**config.mk**
```make
export PLATFORM = asap7
export DESIGN_NAME = phys_free_list
export DESIGN_NICKNAME = d
export VERILOG_FILES = /design/src/rtl/phys_free_list.sv
export SDC_FILE = /design/constraint.sdc
export NUM_CORES = 1
export LEC_CHECK = 0
export BUFFER_PORTS_ARGS = -buffer_cell BUFx2_ASAP7_75t_R
export CAP_MARGIN = 20
export CORE_MARGIN = 3
export CORE_UTILIZATION = 30
export CORNER = TC
export CTS_CLUSTER_DIAMETER = 50
export CTS_CLUSTER_SIZE = 28
export DETAILED_ROUTE_END_ITERATION = 10
export GPL_TIMING_DRIVEN = 1
export MAX_ROUTING_LAYER = M5
export PLACE_DENSITY = 0.5
export SLEW_MARGIN = 20
export SYNTH_ARGS = -nofsm -noshare
export SYNTH_HDL_FRONTEND = slang
export SYNTH_SLANG_ARGS = --single-unit
```
**constraint.sdc**
```tcl
# times in ps, capacitances in fF
create_clock -name clk_i -period 2010 [get_ports clk_i]
set_input_delay 201 -clock clk_i [delete_from_list [all_inputs] [get_ports clk_i]]
set_output_delay 201 -clock clk_i [all_outputs]
set_load 1 [all_outputs]
```
**src/rtl/phys_free_list.sv**
```systemverilog
// Physical-register free list for rename: circular FIFO of free register numbers with a
// speculative head that rolls back to the committed head on mispredict. Define FREE_LIST_CHECK_EN for the integrity bitmap and sticky error_o.
module phys_free_list #(
    parameter int NUM_PHYS_REG = 32,
    parameter int NUM_ARCH_REG = 8
) (
    input  logic                            clk_i,
    input  logic                            reset_i,
    input  logic                            alloc_v_i,
    output logic                            alloc_ready_o,
    output logic [$clog2(NUM_PHYS_REG)-1:0] alloc_reg_o,
    input  logic                            commit_v_i,
    input  logic [$clog2(NUM_PHYS_REG)-1:0] commit_old_reg_i,
    input  logic                            mispredict_i,
    output logic [$clog2(NUM_PHYS_REG):0]   free_count_o,
    output logic                            error_o
);

    localparam int IW = $clog2(NUM_PHYS_REG);
    localparam int PW = IW + 1;

    typedef logic [PW-1:0] ptr_t;

    logic [IW-1:0] mem [NUM_PHYS_REG];
    ptr_t          spec_head;
    ptr_t          commit_head;
    ptr_t          tail;
    ptr_t          spec_head_nxt;
    ptr_t          commit_head_nxt;
    ptr_t          tail_nxt;
    logic          alloc_fire;

    assign free_count_o  = tail - spec_head;
    assign alloc_ready_o = (free_count_o != '0) && !mispredict_i;
    assign alloc_reg_o   = mem[spec_head[IW-1:0]];
    assign alloc_fire    = alloc_v_i && alloc_ready_o;

    // Each retirement consumes the oldest allocation, so commit_head tracks tail one-for-one.
    always_comb begin
        commit_head_nxt = commit_head + {{IW{1'b0}}, commit_v_i};
        tail_nxt        = tail + {{IW{1'b0}}, commit_v_i};
        if (mispredict_i) begin
            spec_head_nxt = commit_head_nxt;
        end else begin
            spec_head_nxt = spec_head + {{IW{1'b0}}, alloc_fire};
        end
    end

    always_ff @(posedge clk_i or posedge reset_i) begin
        if (reset_i) begin
            spec_head   <= '0;
            commit_head <= '0;
            tail        <= PW'(NUM_PHYS_REG - NUM_ARCH_REG);
        end else begin
            spec_head   <= spec_head_nxt;
            commit_head <= commit_head_nxt;
            tail        <= tail_nxt;
        end
    end

    always_ff @(posedge clk_i or posedge reset_i) begin
        if (reset_i) begin
            for (int i = 0; i < NUM_PHYS_REG; i++) begin
                mem[i] <= (i < NUM_PHYS_REG - NUM_ARCH_REG) ? IW'(NUM_ARCH_REG + i) : '0;
            end
        end else if (commit_v_i) begin
            mem[tail[IW-1:0]] <= commit_old_reg_i;
        end
    end

`ifdef FREE_LIST_CHECK_EN
    logic [NUM_PHYS_REG-1:0] in_list;
    logic [NUM_PHYS_REG-1:0] in_list_nxt;
    logic                    error_q;
    logic                    error_set;
    logic                    dup_commit;
    ptr_t                    window;
    logic [IW-1:0]           idx;
    logic [IW-1:0]           entry;

    // On mispredict the bitmap is rebuilt from the restored window, including this cycle's commit write.
    always_comb begin
        in_list_nxt = in_list;
        window      = tail_nxt - spec_head_nxt;
        idx         = '0;
        entry       = '0;
        if (alloc_fire) begin
            in_list_nxt[alloc_reg_o] = 1'b0;
        end
        if (commit_v_i) begin
            in_list_nxt[commit_old_reg_i] = 1'b1;
        end
        if (mispredict_i) begin
            in_list_nxt = '0;
            for (int k = 0; k < NUM_PHYS_REG; k++) begin
                idx   = spec_head_nxt[IW-1:0] + IW'(k);
                entry = (commit_v_i && (idx == tail[IW-1:0])) ? commit_old_reg_i : mem[idx];
                if (PW'(k) < window) begin
                    in_list_nxt[entry] = 1'b1;
                end
            end
        end
    end

    assign dup_commit = in_list[commit_old_reg_i] && !(alloc_fire && (alloc_reg_o == commit_old_reg_i));
    assign error_set  = (commit_v_i && (dup_commit || (commit_head == spec_head)))
                      || ((tail_nxt - spec_head_nxt) > PW'(NUM_PHYS_REG));

    always_ff @(posedge clk_i or posedge reset_i) begin
        if (reset_i) begin
            for (int i = 0; i < NUM_PHYS_REG; i++) begin
                in_list[i] <= (i >= NUM_ARCH_REG);
            end
            error_q <= 1'b0;
        end else begin
            in_list <= in_list_nxt;
            error_q <= error_q | error_set;
        end
    end

    assign error_o = error_q;
`else
    assign error_o = 1'b0;
`endif

endmodule

```
# Yosys cells after proc, flatten, opt, wreduce, memory -nomap -nowiden
# Cells that the tools add are included.
[classes]
div_mod_pow = 0
n_addsub = 4
bitwise_logic = 2
n_shift = 0
n_eq_ne = 0
order_cmp = 3
n_mul = 0
n_mux = 7
n_reduce_logical = 5
[op_table]
columns = ["cell", "n"]
rows = [
  ["160-bit bitwise mux", 1],
  ["5-bit binary-select mux with 5-bit select", 1],
  ["5-bit demux with 5-bit select", 1],
  ["6-bit by 1-bit adder with 6-bit output", 3],
  ["5-bit two-way mux", 3],
  ["6-bit greater-or-equal comparator, second input constant", 2],
  ["5-bit NOT with 6-bit output", 2],
  ["6-bit by 1-bit < comparator with 1-bit output, second input constant", 1],
  ["6-bit two-way mux", 1],
  ["6-bit nonzero test", 1],
  ["6-bit subtractor", 1],
  ["1-bit logical AND", 3],
  ["1-bit zero test", 1],
]
[word_totals]
n_memories = 0
input_bits = 10
latchBits = 0
regBits = 178
wordCells = 56
ram_bits = 0
rom_bits = 0

# Depth between registers and ports, before layout
# Gate-level depths: netlist (run 1).
[depth]
word_depth = 6
mapped_depth = 13
ltp_nobuf = 11

# Least setup slack after synthesis (run 1)
# No wires, ideal clock.
[synth_path]
path_kind = "register to output"
from = "register spec_head[0]"
to = "output port alloc_ready_o"
slack_ps = 1455.3
required_ps = 1809.0
arrival_time_ps = 353.7
path_stages_with_launch = 11
path_buffers = 1
cell_sequence = "DFFASRHQNx1 > INVx1 > BUFx2 > NAND2x1 > FAx1 > NOR2x1 > AO221x1 > AND3x2 > OR5x1 > AO211x2 > AND3x1"
[synth_between]
elab_chain_len = 3
[synth_lines]
columns = ["element", "line_no", "rtl"]
rows = [
  ["start: declaration", "25", "ptr_t spec_head;"],
  ["start signal: assignment", "55", "spec_head <= spec_head_nxt;"],
  ["6-bit subtractor", "33", "assign free_count_o = tail - spec_head;"],
  ["6-bit nonzero test", "34", "assign alloc_ready_o = (free_count_o != '0) && !mispredict_i;"],
  ["1-bit logical AND", "34", ""],
  ["end: declaration", "10", "output logic alloc_ready_o,"],
]
# No other way between the ends.

# Final worst setup path (run 1)
# Same ends and word-level chain as after synthesis.

==> results.toml, run 1 <==
[run_status]
status = "complete, no violations"

[drt]
firstDrtPassIters = 4
vias = 9707
ant_nets = 0
via_per_inst = 7.228
wirelength_um = 3398
initialDrtViolationCount = 184
drc = 0
wl_per_cell_um = 2.530

[sta]
max_freq_ghz = 1.381
setup_violations = 0
finalWorstSetupSlack_ps = 1286
hold_viol_final = 0
finClkSkew_ps = 14.37
finalCriticalPeriod_ps = 724.3
hold_ws_ps = 69.12
worst_pin_slew_ps = 264.6
rsz0062_at_grt = "false"
final_max_slew_viol_count = 0
min_period_over_period_pct = 36.04
setup_tns_ps = 0
slew_headroom_pct = 17.31

[clock_tree]
cts_setup_buffers = 0
numCtsBuffers = 17
cts_tree = "built"
cts.sinks = 178
hold_buffers = 0
clkLatencyLatePin_ps = 87
cts_buffer_depth = 2
clockRootBuffer = "BUFx8"
cts_resized = 0
cts_max_level = 4
cts.clk_slew.worst_paths_ps = 14

[die]
die_w_um = 28.11
core_um2 = 475.9
dieArea_um2 = 789.9
die_h_um = 28.11
io_pins = 23
rows = 80
initial_utilization_pct = 30.81

[grt]
grt_pass1_vias = 8203
grt_overflow = 0
grt_start_max_net_pins = 100
grt_pass1_wl_um = 5066
grt.total_usage_pct = 6.674

[cells_and_area]
n_antenna_cell = 0
nNetsFinal = 1181
layout-drive-gt1-share_pct = 31.36
final_util_pct = 34.05
areaGrowthSynthToFinish_pct = 10.52

[setup_path]
cp_cell_sequence = "INVx2, NAND2x1, FAx1, NOR2x1, AO221x1, AND3x2, OR5x1, AO211x2, AND3x1, BUFx2"
path_class = "reg2out"
slowest_stage = "INVx2"
cp-end-kind = "output pin"
worstPathRequired_ps = 1809
crit_fanout = 44
worstPathArrival_ps = 523
cpPeakStageDelay_ps = 82
startpoint_type = "register"

[pwr]
ir_drop_v = 0.002092
power.share.switching_pct = 35.75
power.internal_uw = 423.2
power.share.clock_pct = 17.4
power.leakage_nw = 107.3
pwr-share-comb_pct = 47.4
pwr-share-seq_pct = 35.2
powerDensity_nw_per_um2 = 4066
switchingPower_uw = 235.5
total_power_uw = 658.8

[logic_synthesis]
syn_area_um2 = 146.6
synth_ff_type = "DFFASRHQNx1"
async_reset_ff_share_pct = 100.0
yosysUniqueCellTypes = 42
synthCells = 1032
synth_commonest_cells = "NAND2x1 (241), DFFASRHQNx1 (178), OA21x2 (169), BUFx2 (77), INVx1 (77)"
syn_avg_cell_area_um2 = 0.1421
ys_seq_area_share_pct = 46.03
yosys_register_bits = 178
yosysMostFrequentCell = "NAND2x1"
synth_top_area_share_pct = 46.03
synth.area.top_cells = "DFFASRHQNx1 (46%), NAND2x1 (14%), OA21x2 (12%), OA211x2 (5.8%), BUFx2 (3.8%)"
ys_warn_count = 1
synth_area_leader_cell = "DFFASRHQNx1"

[flow_run]
cap_violations = 0

[place]
post-place-ws_ps = 1368
routabilityCongestion = 0.5891
io_buffers = 21
dp_hpwl_um = 2067

[worst_hold_path]
min_path_type = "reg2reg"
worst max-delay path: cells and delay by family, from the launching register on:
family / cells / cell delay (ps)
flops: 1 / 73
compound gates: 2 / 72
buf+inv: 2 / 102
fa+ha+maj: 1 / 54
simple gates: 5 / 138
power by group through the flow:
| stage | Combinational [mW] | Clock (mW) | Sequential (mW) |
|---|---|---|---|
| 3_3_place_gp | 0.312 | 0 | 0.235 |
| 6_report | 0.312 | 0.114 | 0.232 |
| 4_1_cts | 0.314 | 0.116 | 0.232 |
| 5_1_grt | 0.329 | 0.120 | 0.236 |
| 2_1_floorplan | 0.286 | 0 | 0.223 |
| 3_5_place_dp | 0.313 | 0 | 0.234 |
state kept, by name, summed over array words and instances (netlist names):
register,cells
commit_head,6
mem,160
spec_head,6
tail,6
area by class of cell:
class / count / area [µm²]
tie cells: 179 / 7.829
inverters: 81 / 3.776
multi-input cells: 684 / 68.34
fillers: 2274 / 313.9
flip-flops and latches: 178 / 67.48
clock inverters: 5 / 0.4666
repair buffers: 29 / 2.814
clock buffers: 27 / 6.663
well taps: 160 / 4.666
kinds of logic after synthesis:
| kind of cell | Yosys count | synth area share (%) |
|---|---|---|
| flops | 178 | 46.03 |
| compound gates | 299 | 22.18 |
| fa+ha+maj | 2 | 0.2287 |
| buf+inv | 168 | 7.300 |
| other cells | 2 | 0.05967 |
| simple gates | 363 | 21.99 |
| xor+xnor | 20 | 2.218 |
layer usage:
metal | routed length (µm) | vias up | share of wire (%) | GRT usage, %
M1 | - | 3529 | - | -
M2 | 1538 | 5752 | 45 | 12.86
M3 | 1601 | 376 | 47 | 9.758
M4 | 195 | 50 | 5.7 | 1.341
M5 | 62 | 0 | 1.8 | 0.9914
M6 | 0 | 0 | 0 | -
M7 | 0 | - | 0 | -
worst paths after layout:
check / start / end / slack (ps) / depth (start not counted)
setup / recovery: spec_head[0]$_DFF_PP0_ / alloc_ready_o / 1286 / 10
hold / removal: mem[28]$_DFFE_PP0P_ / mem[28]$_DFFE_PP0P_ / 69 / 2
setup reg to reg: spec_head[0]$_DFF_PP0_ / spec_head[5]$_DFF_PP0_ / 1498 / 11
hold reg to reg: mem[28]$_DFFE_PP0P_ / mem[28]$_DFFE_PP0P_ / 69 / 2
max in group asynchronous: reset_i / mem[137]$_DFFE_PP1P_ / 1493 / 6
min in group asynchronous: reset_i / mem[28]$_DFFE_PP0P_ / 142 / 2
metrics by stage:
step | instances | cell area [µm²]
after floorplan | 1209 | 154.3
after global placement | 1309 | 154.3
after detailed placement | 1309 | 154.3
after CTS | 1341 | 161.4
after global routing | 1343 | 162.0
final | 1343 | 162.0
cells in the final DEF (no fill, tap or decap), types with 5 or more instances in the layout:
master	n
NAND2x1	241
DFFASRHQNx1	178
OR2x2	22
OAI21x1	5
OA21x2	169
XOR2x2	8
BUFx2	26
INVx1	75
BUFx16f	18
OR4x1	17
OA211x2	73
TIEHIx1	178
OR3x1	38
AND2x2	13
AO21x1	31
AND3x1	21
XNOR2x2	9
AOI211x1	6
Power figures use the tool's default switching activity.
==> inputs of run 2 (changes only) <==
Settings changed: ABC_AREA from default to 1.
Clock period 2010 ps to 740 ps, I/O delays scaled along.
==> results.toml, run 2 <==
[clock_tree]
cts_max_level = 4
numCtsBuffers = 17
cts_tree = "built"
hold_buffers = 0
cts_resized = 0
clkLatencyLatePin_ps = 80
cts_buffer_depth = 2
clockRootBuffer = "BUFx8"
cts_setup_buffers = 0
cts.clk_slew.worst_paths_ps = 14
cts.sinks = 178

[logic_synthesis]
synth_area_leader_cell = "DFFASRHQNx1"
ys_seq_area_share_pct = 46.94
synth_top_area_share_pct = 46.94
async_reset_ff_share_pct = 100.0
yosysMostFrequentCell = "AO21x1"
syn_area_um2 = 143.8
yosysUniqueCellTypes = 42
synthCells = 1020
synth_ff_type = "DFFASRHQNx1"
synth_commonest_cells = "AO21x1 (189), DFFASRHQNx1 (178), NAND2x1 (157), OA21x2 (127), NOR2x1 (104)"
synth.area.top_cells = "DFFASRHQNx1 (47%), AO21x1 (12%), NAND2x1 (9.6%), OA21x2 (9.0%), NOR2x1 (6.3%)"
yosys_register_bits = 178
syn_avg_cell_area_um2 = 0.1409
ys_warn_count = 1

[place]
post-place-ws_ps = 277.3
dp_hpwl_um = 2222
io_buffers = 21
routabilityCongestion = 0.5952

[die]
core_um2 = 471.2
die_w_um = 27.89
io_pins = 23
rows = 80
initial_utilization_pct = 30.51
die_h_um = 27.89
dieArea_um2 = 777.9

[sta]
final_max_slew_viol_count = 0
slew_headroom_pct = 22.59
finalWorstSetupSlack_ps = 193.5
finClkSkew_ps = 5.549
setup_tns_ps = 0
rsz0062_at_grt = "false"
max_freq_ghz = 1.830
finalCriticalPeriod_ps = 546.5
min_period_over_period_pct = 73.85
hold_viol_final = 0
worst_pin_slew_ps = 247.7
setup_violations = 0

[setup_path]
crit_fanout = 37
path_class = "reg2out"
worstPathArrival_ps = 473
worstPathRequired_ps = 666
startpoint_type = "register"
cp-end-kind = "output pin"
rrSetupSlack_ps = 318

[drt]
wl_m2_um = 1579
firstDrtPassIters = 3
ant_nets = 0
wirelength_um = 3471
drc = 0
wl_per_cell_um = 2.543
vias = 9638
initialDrtViolationCount = 213
wl_m4_um = 224
via_per_inst = 7.061
wl_m3_um = 1631

[cells_and_area]
num-fill-cells = 2246
top_register = "mem"
final_common_cell = "AO21x1"
largest_reg_flops = 160
final_cell_mix = "AO21x1 (189), DFFASRHQNx1 (178), TIEHIx1 (178)"
areaGrowthSynthToFinish_pct = 12.54
nNetsFinal = 1204
n_antenna_cell = 0
final_util_pct = 34.33
layout-drive-gt1-share_pct = 21.00

[grt]
grt.total_usage_pct = 7.012
m2_usage_pct = 13.76
grt_pass1_wl_um = 5148
grt_start_max_net_pins = 107
grt_overflow = 0
grt_pass1_vias = 8276
top_usage_layer = "M2"
use_m4_pct = 1.365
use_m3_pct = 10.11

[pwr]
power.leakage_nw = 107.7
ir_drop_v = 0.006097
powerDensity_nw_per_um2 = 10390

[worst_hold_path]
min_path_type = "in2async"

[run_status]
status = "complete, no violations"

[flow_run]
cap_violations = 0
run 2: cell families after synthesis:
| kind of cell | Yosys count | synth area share (%) |
|---|---|---|
| AO/OA/AOI/OAI | 363 | 24.62 |
| AND/OR/NAND/NOR | 308 | 19.46 |
| flip-flops | 178 | 46.94 |
| buffers and inverters | 148 | 6.501 |
| XOR/XNOR | 19 | 2.170 |
| adder cells (fa/ha/maj) | 2 | 0.2434 |
| other | 2 | 0.06085 |
run 2: per-stage QoR:
| step | instance area [µm²] | hold slack, ps | power, mW | cells |
|---|---|---|---|---|
| final | 161.8 | 6.570 | 1.682 | 1365 |
| after floorplan | 151.5 | 65.60 | 1.268 | 1197 |
| after global routing | 161.8 | 4.925 | 1.745 | 1365 |
| after CTS | 160.7 | 6.022 | 1.686 | 1362 |
| after detailed placement | 153.7 | 68.06 | 1.375 | 1331 |
| after global placement | 153.7 | 68.41 | 1.374 | 1331 |
run 2: report_power, final:
group	internal [mW]	total, mW	switching, mW
combinational	0.401	0.800	0.399
sequential	0.475	0.573	0.0973
clock	0.188	0.309	0.121
run 2: layer usage:
layer  vias up  share of wire [%]
M7           -                  0
M6           0                  0
M5           0                1.0
M4          26                6.5
M3         378                 47
M2        5735                 45
M1        3499                  -
run 2: cell type report:
| cell class | count | area, µm² | share of cell area, % |
|---|---|---|---|
| inverter | 93 | 4.491 | 2.776 |
| multi-input combinational | 692 | 66.85 | 41.32 |
| tie | 179 | 7.829 | 4.840 |
| clock inverter | 6 | 0.4957 | 0.3064 |
| tap | 160 | 4.666 | 2.884 |
| sequential | 178 | 67.48 | 41.71 |
| timing repair buffer | 32 | 3.426 | 2.118 |
| clock buffer | 25 | 6.546 | 4.046 |
run 2: final timing paths:
path	start	endpoint	cells after the start
worst max-delay path	spec_head[1]$_DFF_PP0_	alloc_reg_o[0]	9
worst min-delay path	reset_i	mem[77]$_DFFE_PP0P_	2
worst max register to register	spec_head[0]$_DFF_PP0_	spec_head[3]$_DFF_PP0_	11
worst min register to register	mem[21]$_DFFE_PP0P_	mem[21]$_DFFE_PP0P_	2
max in group asynchronous	reset_i	mem[79]$_DFFE_PP1P_	3
min in group clk_i	mispredict_i	spec_head[0]$_DFF_PP0_	2
run 2: critical path: stages, from the launching register on:
cell and delay [ps]:
DFFASRHQNx1 63, BUFx3 68, NOR2x1 67, INVx1 42, AO21x1 24, AO21x1 16, AND3x1 24, AOI221x1 21
AO221x1 38, BUFx2 22
==> inputs of run 3 (changes only) <==
Settings changed: ABC_AREA 1 to 0.
Clock period 740 ps to 535 ps, I/O delays scaled along.
==> results.toml, run 3 (synthesis results as in run 1) <==
[cells_and_area]
largest_reg_flops = 160
layout-drive-gt1-share_pct = 31.88
postLayoutCellArea_um2 = 162.9
areaGrowthSynthToFinish_pct = 11.11
nNetsFinal = 1190
top_register = "mem"
final_util_pct = 34.23
final_common_cell = "NAND2x1"
final_cell_mix = "NAND2x1 (241), DFFASRHQNx1 (178), TIEHIx1 (178)"
n_antenna_cell = 0

[drt]
wirelength_um = 3437
drc = 0
firstDrtPassIters = 3
via_per_inst = 7.217
vias = 9757
wl_per_cell_um = 2.542
initialDrtViolationCount = 171
ant_nets = 0

[setup_path]
rrSetupSlack_ps = 84
setup.worst_path.end = "alloc_ready_o"
startpoint_type = "register"
slowest_stage = "DFFASRHQNx1"
cp.depth = 9
crit_family = "simple AND/OR/NAND/NOR gates"
worstPathArrival_ps = 460
r2r-end = "spec_head[5]$_DFF_PP0_"
cp_cell_sequence = "INVx2, FAx1, NOR2x1, AO221x1, AND3x2, OR5x1, AO211x2, AND3x1, BUFx2"
cp-end-kind = "output pin"
crit_fanout = 10
worstPathRequired_ps = 482
r2r_cells = 10
crit_start = "tail[1]$_DFF_PP0_"
cpPeakStageDelay_ps = 90
path_class = "reg2out"
r2r-start = "tail[1]$_DFF_PP0_"
worst-path-buf-inv = 2

[sta]
setup_violations = 0
finClkSkew_ps = 6.238
max_freq_ghz = 1.948
hold_viol_final = 0
min_period_over_period_pct = 95.97
worst_pin_slew_ps = 214.9
final_max_slew_viol_count = 0
finalCriticalPeriod_ps = 513.4
rsz0062_at_grt = "false"
setup_tns_ps = 0
slew_headroom_pct = 32.83

[clock_tree]
cts_tree = "built"
numCtsBuffers = 17
cts.clk_slew.worst_paths_ps = 14
hold_buffers = 1
clockRootBuffer = "BUFx8"
cts_buffer_depth = 2
cts_setup_buffers = 0
cts.sinks = 178
clkLatencyLatePin_ps = 80
cts_resized = 0
cts_max_level = 4

[die]
dieArea_um2 = 789.9
core_um2 = 475.9
die_h_um = 28.11
rows = 80
initial_utilization_pct = 30.81
io_pins = 23
die_w_um = 28.11

[place]
place_area_um2 = 155.3
routabilityCongestion = 0.5945
dp_hpwl_um = 2132
io_buffers = 21

[grt]
grt_pass1_wl_um = 5115
grt.total_usage_pct = 6.705
grt_start_max_net_pins = 101
grt_overflow = 0
grt_pass1_vias = 8256

[run_status]
status = "complete, no violations"

[worst_hold_path]
min_path_type = "in2async"

[pwr]
ir_drop_v = 0.01253
power.leakage_nw = 107.3
powerDensity_nw_per_um2 = 15150

[flow_run]
cap_violations = 0
[run 3: cell types whose count changed in the layout (fill, tap and decap cells not counted), sizes merged, moves of 17 or more]
cell   delta
OR4      +17
OA211    +70
NOR2    -104
OA21     +42
OR2      +22
OR3      +37
NAND2    +79
AO21    -160
[run 3: through the flow]
| stage | cells | hold slack [ps] | total power, mW | worst slack (ps) |
|---|---|---|---|---|
| floorplan | 1209 | 61.87 | 1.906 | 82.34 |
| global placement | 1319 | 68.79 | 2.062 | 97.18 |
| detailed placement | 1319 | 69.01 | 2.063 | 89.57 |
| CTS | 1352 | 7.157 | 2.485 | 19.70 |
| global route | 1352 | 6.194 | 2.565 | 3.440 |
| finish | 1352 | 1.625 | 2.468 | 21.58 |
[run 3: area by class of cell]
cell class / count / area, µm²
repair buffers: 38 / 3.295
multi-input cells: 684 / 68.34
clock inverters: 15 / 2.187
tie cells: 179 / 7.829
inverters: 81 / 3.791
fillers: 2287 / 313.0
well taps: 160 / 4.666
clock buffers: 17 / 5.307
flip-flops and latches: 178 / 67.48
[run 3: routing by layer]
layer / global-route usage, % / up-vias / routed length, µm
M2: 12.77 / 5810 / 1535
M1: - / 3546 / -
M7: - / - / 0
M4: 1.292 / 46 / 197
M6: - / 0 / 0
M3: 9.935 / 355 / 1641
M5: 1.046 / 0 / 63
[run 3: how the worst min path moves through the flow]
stage                        endpoint                 start  cells past startpoint  slack (ps)
2_1_floorplan  spec_head[3]$_DFF_PP0_          mispredict_i                      1          62
3_3_place_gp      mem[28]$_DFFE_PP0P_   mem[28]$_DFFE_PP0P_                      2          69
3_5_place_dp     mem[113]$_DFFE_PP0P_  mem[113]$_DFFE_PP0P_                      2          69
4_1_cts             tail[0]$_DFF_PP0_            commit_v_i                      2           7
5_1_grt          mem[117]$_DFFE_PP0P_               reset_i                      2           6
6_report         mem[117]$_DFFE_PP0P_               reset_i                      2           2
[run 3: where the power goes]
part	total [mW]	internal, mW	leakage [nW]	switching, mW
clock	0.419	0.228	10.4	0.190
combinational	1.19	0.640	62.9	0.550
sequential	0.859	0.694	34.1	0.166
